## src/rtl/pc_redirect_unit.sv

```systemverilog
// Fetch-side PC owner: sequential fetch, EX-stage redirects, flush generation,
// deferred redirect while a fetch is in flight. Optional counters: PC_REDIRECT_STATS_EN.
module pc_redirect_unit #(
  parameter logic [31:0] RESET_PC = 32'h0000_0000,
  parameter logic [31:0] TRAP_PC  = 32'h0000_0100
) (
  input  logic        clk,
  input  logic        rst_n,
  input  logic        stall,
  input  logic        imem_ready,
  input  logic        ex_branch,
  input  logic        take_branch,
  input  logic        ex_jump,
  input  logic [31:0] ex_target,
  output logic [31:0] pc,
  output logic        if_valid,
  output logic        flush_ifid,
  output logic        flush_idex,
  output logic        misalign_trap,
  output logic [31:0] trap_addr
`ifdef PC_REDIRECT_STATS_EN
  ,
  output logic [31:0] branch_count,
  output logic [31:0] taken_count
`endif
);

  typedef enum logic {RUN = 1'b0, WAIT = 1'b1} state_t;

  state_t      r_state;
  logic [31:0] r_pc;
  logic [31:0] r_pending;
  logic        r_trap;
  logic [31:0] r_trap_addr;

  logic        w_redirect;
  logic        w_misaligned;
  logic        w_run;
  logic [31:0] w_next_target;

  always_comb begin
    w_redirect    = ex_jump | (ex_branch & take_branch);
    w_misaligned  = (ex_target[1:0] != 2'b00);
    w_next_target = w_misaligned ? TRAP_PC : ex_target;
    w_run         = (r_state == RUN);
  end

  // Redirect/stall inputs are meaningless in WAIT: EX holds a bubble after the flush.
  assign if_valid      = rst_n & w_run & imem_ready & ~w_redirect;
  assign flush_ifid    = rst_n & w_run & w_redirect;
  assign flush_idex    = rst_n & w_run & w_redirect;
  assign pc            = r_pc;
  assign misalign_trap = r_trap;
  assign trap_addr     = r_trap_addr;

  always_ff @(posedge clk) begin
    if (!rst_n) begin
      r_state     <= RUN;
      r_pc        <= RESET_PC;
      r_pending   <= '0;
      r_trap      <= 1'b0;
      r_trap_addr <= '0;
    end else begin
      r_trap <= 1'b0;
      case (r_state)
        RUN: begin
          if (w_redirect) begin
            if (w_misaligned) begin
              r_trap      <= 1'b1;
              r_trap_addr <= ex_target;
            end
            // An in-flight fetch cannot be cancelled, so park the target until it returns.
            if (imem_ready) begin
              r_pc <= w_next_target;
            end else begin
              r_pending <= w_next_target;
              r_state   <= WAIT;
            end
          end else if (imem_ready && !stall) begin
            r_pc <= r_pc + 32'd4;
          end
        end
        WAIT: begin
          if (imem_ready) begin
            r_pc    <= r_pending;
            r_state <= RUN;
          end
        end
        default: r_state <= RUN;
      endcase
    end
  end

`ifdef PC_REDIRECT_STATS_EN
  logic [31:0] r_branch_count;
  logic [31:0] r_taken_count;

  always_ff @(posedge clk) begin
    if (!rst_n) begin
      r_branch_count <= '0;
      r_taken_count  <= '0;
    end else if (w_run) begin
      if ((ex_branch || ex_jump) && (r_branch_count != '1))
        r_branch_count <= r_branch_count + 32'd1;
      if (w_redirect && (r_taken_count != '1))
        r_taken_count <= r_taken_count + 32'd1;
    end
  end

  assign branch_count = r_branch_count;
  assign taken_count  = r_taken_count;
`endif

endmodule

```

## config.mk

```make
export PLATFORM = ihp-sg13g2
export DESIGN_NAME = pc_redirect_unit
export DESIGN_NICKNAME = d
export VERILOG_FILES = /design/src/rtl/pc_redirect_unit.sv
export SDC_FILE = /design/constraint.sdc
export NUM_CORES = 1
export LEC_CHECK = 0
export ABC_CLOCK_PERIOD_IN_PS = 1650
export BUFFER_PORTS_ARGS = -buffer_cell sg13g2_buf_4
export CAP_MARGIN = 15
export CORE_MARGIN = 25
export CORE_UTILIZATION = 35
export CTS_CLUSTER_SIZE = 5
export DETAILED_ROUTE_END_ITERATION = 8
export RECOVER_POWER = 25
export SETUP_SLACK_MARGIN = 0.15
export SLEW_MARGIN = 20
export SYNTH_ARGS = -nofsm -noshare
export SYNTH_HDL_FRONTEND = slang
export SYNTH_SLANG_ARGS = --single-unit
```

## constraint.sdc

```tcl
create_clock -name clk -period 1.65 [get_ports clk]
set_input_delay 0.33 -clock clk [delete_from_list [all_inputs] [get_ports clk]]
set_output_delay 0.33 -clock clk [all_outputs]
set_load 0.05 [all_outputs]
```

==> metrics, run 1 <==
# Taps 0; Worst EP arrival 1.12 ns; Hold/Removal Path Class in2reg; area growth from synthesis to layout 32.9%; largest family of logic cells by synthesized area simple AND/OR/NAND/NOR gates; clk buf depth 2; Metal2 WL 12000 um; most frequent cells in the layout 138 x buf_1, 94 x tiehi, 93 x dfrbpq_1; DR WL Metal3 11400 um; Cells after Synth 618; r2r setup slk 0.23 ns; vias 5009; commonest non-fill, non-tap cell in the layout buf_1; RSZ-0062 raised after global routing false; DRC errors left 0; Fin. Hold Viols 0; share of cells above drive strength 1 12.0%; hold path startpoint ex_target[22]; final core utilization 47.2%; footprint of the multi-input gates between 4000 and 5000 um2; YS warnings 1; clock skew 0.00803 ns; area share of xor/xnor cells in the synthesized design 0.462%; DRT antenna net count 0; mux cell area share after synthesis 0.963%; Overall Global Routing Usage 7.01%; Leakage Power 934 nW; DR WL Metal4 252 um; Reg area 4610 um2; Root Buffer Master buf_8; critical path's slowest cell buf_1; Port Buf Inserts 104; diode count 0; worst-path fanout max 8; Die X 214 um; routability cong. 0.517; largest net degree at the start of global routing 17; TritonRoute pass-1 iters 4; Design Area, Final 12500 um2; worst hold slack 0.207 ns; Mean Syn Cell Area between 15 and 20 um2; die area 45800 um2; Skew-Pair Late Insertion Delay 0.31 ns; Top Ports 107; synth unique cells 31; Compound-Gate Fraction of Synth Area 16.9%; WP data required 1.32 ns; first-pass GRT wire length roughly 36000 um; die height 214 um; Max Clk Rate 692 MHz; #FFs+latches synth 94; CP top delay family buffers and inverters; CTS tree done; top_reg_cell synth dfrbpq_1; starting density of the core 35.5%; DP HPWL 19000 um; failing checks max-fanout violations; CTS buffer count 17; wire length per cell roughly 27 um; fillers 1632; total negative slack 0 ns; clock sinks 94; Buf+Inv Stages, Crit Path 4; post-synthesis simple-gate area fraction 26.2%; post-place instance area 11900 um2; Pwr per Cell Area 495 nW/um2; maximum VDD drop 0.0108 V; Synth Cell Area around 9400 um2; number of H-tree levels 4; Via density 5.65; Setup violations, final 0; # nets final 912; worst-margin pin slew between 0.3 and 0.4 ns; initial antenna violation count 0; Slew Viols, Final 0; clock-pin slew on the worst setup and hold paths 0.03 ns; slew margin rel. 87.1%; DR iter-0 viols 348; fin crit period 1.45 ns; Power Total 6.20 mW; Final period util just under 90%; cell-by-cell trace of the critical path buf_4 > a21oi_1 > buf_1 > buf_1 > nor3_2 > buf_4; core box area approximately 27000 um2; max-fanout violation count 1; CP startpoint kind primary input; worst setup path start take_branch; status finished, violations left; MaxCap Viol Count 0; Crit path largest cell delay 0.18 ns; final WL 23700 um; GR Overflow Total 0; type of the worst setup path in2out; vias in the first global route 5324; register area share after synthesis 48.9%; Site Rows 43; origin of the critical flop-to-flop path pc[8]; Critical Path Sink Type output port
path summary, 6_finish.rpt:
kind | to | cells after the start
max reg2reg | pc[30] | 6
max | flush_ifid | 6
min reg2reg | r_pending[16] | 2
min | trap_addr[22] | 3
logic make-up (layout without fill, tap and decap cells):
family                 after synthesis  count (layout)
XOR/XNOR                             3               3
other                                2              96
flip-flops                          94              94
AO/OA/AOI/OAI                      160             160
multiplexers                         5               5
AND/OR/NAND/NOR                    278             278
buffers and inverters               76             250
flip-flops by register name, indices dropped and copies added (netlist names):
name / count
r_pending: 30
pc: 30
misalign_trap: 1
r_state: 1
trap_addr: 32
Yosys cell counts (2+ instances only):
master | number | area [um2]
nand4_1 | 22 | 240
o21ai_1 | 33 | 299
buf_2 | 12 | 109
and2_1 | 9 | 81.6
a221oi_1 | 11 | 160
and4_1 | 2 | 29.0
a21oi_1 | 88 | 798
nand2_1 | 82 | 595
a21o_1 | 14 | 178
nand2b_1 | 39 | 354
or2_1 | 4 | 36.3
xor2_1 | 2 | 29.0
nand3_1 | 62 | 562
buf_4 | 3 | 43.5
buf_1 | 48 | 348
nand3b_1 | 3 | 38.1
buf_8 | 2 | 47.2
a22oi_1 | 13 | 141
nor2b_1 | 6 | 54.4
and3_1 | 5 | 63.5
inv_1 | 11 | 59.9
dfrbpq_1 | 94 | 4600
nor3_1 | 21 | 191
nor4_2 | 3 | 65.3
nor4_1 | 3 | 32.7
nor2_1 | 17 | 123
mux2_1 | 5 | 90.7
routing by layer:
metal	share of wire [%]	up-vias	GRT usage, %
Metal1	-	2676	-
Metal2	51	2272	16.3
Metal3	48	61	12.1
Metal4	1.1	0	0
Metal5	0	-	0
what timing repair did:
action / 4_1_cts / 5_1_grt
hold buffers: 0 / 0
setup buffers: 0 / 4
resized for setup: 0 / 2
endpoints found under the hold margin: 0 / 0
endpoints found under the setup margin: 0 / 12
final cells by class:
class                           instances  share of cell area [%]
Sequential cell                        94                    36.8
Clock buffer                           30                    6.74
Multi-Input combinational cell        446                    33.6
Clock inverter                          2                  0.0870
Inverter                               11                   0.478
Timing Repair Buffer                  207                    16.7
Tie cell                               96                    5.57
tightest hold or removal path, delay by kind of cell:
family	cells	cell delay (ns)
buffers and inverters	1	0.06
AO/OA/AOI/OAI	1	0.05
AND/OR/NAND/NOR	1	0.03
per-stage QoR:
step                      instances  setup slack [ns]
after floorplan                 712           -0.0250
after global placement          850             0.144
after detailed placement        850             0.114
after CTS                       882             0.167
after global routing            886             0.111
final                           886             0.204
power by group:
group,internal (mW),switching [mW]
Combinational,0.231,0.441
Sequential,3.21,0.0457
Clock,1.54,0.733
Note: power is estimated with default switching activity, not from simulation.
==> run 2: changes to the inputs <==
RECOVER_POWER = not set   (was 25)
==> run 2 against run 1 <==
Against the previous run: the run still ends with max-fanout violations unresolved; count of clock-buffer cells in the layout did not move; combinational power rose by 5.5%; sequential cell count did not move; via count fell by 0.26%; worst setup slack improved by 0.035 ns; non-clock buffer count did not move; clock skew barely moved; sequential power barely moved; critical path type is now reg2reg; critical endpoint is now pc[30]; largest cell class unchanged.
==> metrics, run 2 (synthesis results as in run 1) <==
TritonRoute pass-1 iters 4; Final period util ~86%; RSZ-0062 raised after global routing false; Skew-Pair Late Insertion Delay a little over 0.3 ns; hold depth 3; # Taps 0; failing checks max-fanout violations; final WL around 24000 um; Root Buffer Master buf_8; wire length per cell 26.6 um; die area 45800 um2; MaxCap Viol Count 0; worst hold slack 0.207 ns; DRT antenna net count 0; post-place instance area between 10000 and 15000 um2; cell-by-cell trace of the critical path nand4_1 > nor4_2 > buf_1 > and3_1 > mux2_1 > a21o_1; CTS buffer count 17; Worst EP arrival about 1.6 ns; worst-path fanout max 5; Crit path largest cell delay around 0.26 ns; Via density 5.64; status finished, violations left; # nets final 912; origin of the critical flop-to-flop path pc[8]; Hold/Removal Path Class in2reg; maximum VDD drop 0.0108 V; Slew Viols, Final 0; worst setup margin around 0.24 ns; clk buf depth 2; Top Ports between 100 and 150; Site Rows 43; non-filler cells, final 886; fin crit period 1.41 ns; Die X 214 um; clock sinks 94; CTS tree done; Port Buf Inserts 104; slew margin rel. between 80% and 90%; die height 214 um; placed cell count 850; area growth from synthesis to layout 35.8%; Leakage Power 928 nW; number of H-tree levels 4; first-pass GRT wire length 36100 um; critical path's slowest cell dfrbpq_1; WP data required between 1.5 and 2 ns; DP HPWL roughly 19000 um; Max Clk Rate about 710 MHz; commonest non-fill, non-tap cell in the layout buf_4; path depth of the worst reg2reg path 6; initial antenna violation count 0; Pwr per Cell Area 488 nW/um2; starting density of the core 35.5%; clock skew 0.00798 ns; clock-pin slew on the worst setup and hold paths 0.03 ns; share of cells above drive strength 1 about 16%; Overall Global Routing Usage under 10%; Largest register FFs 32; worst-margin pin slew 0.325 ns; vias approximately 5000; Setup violations, final 0; worst setup path start pc[8]; Reg-to-Reg End pc[30]; Fin. Hold Viols 0; core box area 26500 um2; GR Overflow Total 0; type of the worst setup path reg2reg; most frequent cells in the layout 106 x buf_4, 99 x buf_1, 94 x tiehi; vias in the first global route approximately 5300; Design Area, Final 12800 um2; routability cong. 0.517; max-fanout violation count 1; Critical Path Sink Type flip-flop; DR iter-0 viols 322; crit path to pc[30]; DRC errors left 0; Setup WS pre-CTS 0.114 ns; largest net degree at the start of global routing 17; r2r setup slk 0.24 ns; diode count 0; CP startpoint kind flip-flop
[run 2: worst min path at each step]
stage | endpoint | start
after floorplan | r_pending[11] | r_pending[11]
after global placement | r_pending[18] | r_pending[18]
after detailed placement | r_pending[20] | r_pending[20]
after CTS | trap_addr[22] | ex_target[22]
after global routing | trap_addr[22] | ex_target[22]
final | trap_addr[22] | ex_target[22]
[run 2: power breakdown]
part,switching [mW],total (mW),internal (mW)
registers,0.0480,3.25,3.21
clock network,0.734,2.28,1.54
logic,0.441,0.709,0.268
[run 2: what timing repair did]
| action | CTS | global route |
|---|---|---|
| gates resized for setup | 0 | 2 |
| hold buffers | 0 | 0 |
| setup buffers | 0 | 4 |
| endpoints found under the hold margin | 0 | 0 |
| endpoints found under the setup margin | 0 | 12 |
[run 2: per-layer routing]
layer | global-route usage [%] | up-vias | routed length, um
Metal1 | - | 2678 | -
Metal2 | 16.3 | 2252 | 11900
Metal3 | 12.1 | 66 | 11300
Metal4 | 0 | 0 | 385
Metal5 | 0 | - | 0
[run 2: critical path, delay by kind of cell, from the launching register on]
kind,cells,cell delay [ns]
multiplexers,1,0.19
flip-flops,1,0.26
AO/OA/AOI/OAI,1,0.11
buffers and inverters,1,0.12
AND/OR/NAND/NOR,3,0.62
[run 2: layout make-up]
cell class | instances | area (um2)
fill | 1599 | 13700
tie | 96 | 697
inverter | 11 | 59.9
sequential | 94 | 4610
timing repair buffer | 207 | 2370
multi-input combinational | 446 | 4210
clock buffer | 30 | 844
clock inverter | 2 | 10.9
[run 2: stage by stage]
| stage | total power [mW] | TNS, ns | utilization [%] |
|---|---|---|---|
| 6_report | 6.24 | 0 | 48.2 |
| 5_1_grt | 6.44 | 0 | 48.2 |
| 2_1_floorplan | 3.69 | -0.0250 | - |
| 4_1_cts | 6.29 | 0 | 48.1 |
| 3_3_place_gp | 3.99 | 0 | 44.9 |
| 3_5_place_dp | 3.99 | 0 | 44.9 |
==> run 3: changes to the inputs <==
CORE_UTILIZATION = 55   (was 35)
PLACE_DENSITY = 0.81   (was not set)
==> run 3 against run 2 <==
Against the previous run: the flow still finishes with violations (max-fanout violations); combinational power about the same; die area fell by 29%; first-iteration DRC count is 0.31% higher; sequential power is essentially flat; largest cell class unchanged.
==> metrics, run 3 (synthesis results as in run 1) <==
status finished, violations left; failing checks max-fanout violations; fillers 741; clock sinks 94; Setup violations, final 0; max-fanout violation count 1; wire length per cell 25.9 um; routability cong. ~0.51; clk buf depth 2; GR Overflow Total 0; Root Buffer Master buf_4; worst-margin pin slew 0.373 ns; Worst EP arrival 1.12 ns; initial antenna violation count 0; CTS tree done; DRT antenna net count 0; worst-path fanout max 7; Port Buf Inserts 104; Top Ports ~110; # Taps 0; Metal3 Usage GRT 14.8%; Crit path largest cell delay about 0.16 ns; DRC errors left 0; maximum VDD drop ~0.006 V; Largest register FFs 32; Final period util 87.7%; vias in the first global route approximately 5300; clock-pin slew on the worst setup and hold paths 0.04 ns; post-place instance area around 12000 um2; # nets final 911; Max Clk Rate 691 MHz; Metal4 usage 0.0943%; Pwr per Cell Area 435 nW/um2; DR iter-0 viols between 300 and 400; first-pass GRT wire length about 35000 um; commonest non-fill, non-tap cell in the layout buf_4; largest net degree at the start of global routing 17; starting density of the core 56.3%; final core utilization 74.3%; fin crit period 1.45 ns; number of H-tree levels 4; die height 181 um; Fin. Hold Viols 0; vias 5241; cell-by-cell trace of the critical path buf_4 > a21oi_1 > buf_4 > nand2b_1 > buf_2 > nor3_2 > buf_4; Site Rows 34; Skew-Pair Late Insertion Delay roughly 0.33 ns; diode count 0; Via density between 5 and 6; Hold/Removal Path Class in2reg; TritonRoute pass-1 iters 5; slew margin rel. between 80% and 90%; die area 32700 um2; grt peak-use layer Metal2; CP startpoint kind primary input; Worst path most repeated cell buf_4; final WL 22900 um; MaxCap Viol Count 0; Critical Path Sink Type output port; Slew Viols, Final 0; Design Area, Final between 10000 and 15000 um2; WP data required 1.32 ns; CTS buffer count 17; Leakage Power 351 nW; DP HPWL 18200 um; Overall Global Routing Usage under 10%; Die X 181 um; critical path's slowest cell buf_4; share of cells above drive strength 1 16.5%; clock skew 0.00846 ns; most frequent cells in the layout 106 x buf_4, 98 x buf_1, 94 x tiehi; area growth from synthesis to layout 31.9%; cts hold-fix bufs 0; Metal2 Use GR 23.1%; core box area roughly 17000 um2; RSZ-0062 raised after global routing true; type of the worst setup path in2out
## run 3: per-layer routing
metal	routed length, um	part of all wire, %
Metal2	11600	50
Metal3	10300	45
Metal4	1040	4.5
Metal5	0	0
## run 3: per-stage QoR
stage / TNS, ns / setup WS, ns / instances / power, mW / hold WS [ns]
after global placement: 0 / 0.162 / 845 / 3.96 / 0.281
after detailed placement: 0 / 0.0943 / 845 / 3.98 / 0.290
after floorplan: -0.0250 / -0.0250 / 712 / 3.69 / 0.272
after CTS: 0 / 0.180 / 877 / 5.41 / 0.168
after global routing: 0 / 0.106 / 885 / 5.57 / 0.152
final: 0 / 0.202 / 885 / 5.40 / 0.182
## run 3: worst max-delay path, delay by kind of cell
kind | cells | cell delay (ns)
buffers and inverters | 4 | 0.50
AND/OR/NAND/NOR | 2 | 0.16
AO/OA/AOI/OAI | 1 | 0.14
## run 3: repair_timing
item / in CTS / in global routing
pin swaps: 0 / 3
resized for setup: 3 / 6
setup endpoints to repair: 3 / 18
setup buffers: 0 / 8
## run 3: path summary, 6_finish.rpt
kind                       from       endpoint  slack (ns)  cells after the start
hold reg to reg   r_pending[18]  r_pending[18]        0.30                      2
setup / recovery    take_branch       if_valid        0.20                      7
setup reg to reg         pc[10]         pc[31]        0.21                      7
hold / removal     ex_target[5]   r_pending[5]        0.18                      3
## run 3: layout make-up
| type | instances | area, um2 | share of cell area, % |
|---|---|---|---|
| timing repair buffer | 206 | 2360 | 19.0 |
| clock inverter | 2 | 10.9 | 0.0876 |
| inverter | 11 | 59.9 | 0.482 |
| sequential | 94 | 4610 | 37.1 |
| multi-input combinational | 446 | 4210 | 33.8 |
| tie | 96 | 697 | 5.61 |
| clock buffer | 30 | 486 | 3.91 |
## run 3: power by group
| part | total (mW) | switching, mW | internal (mW) |
|---|---|---|---|
| clock | 1.44 | 0.616 | 0.823 |
| sequential | 3.25 | 0.0523 | 3.20 |
| combinational | 0.712 | 0.441 | 0.271 |
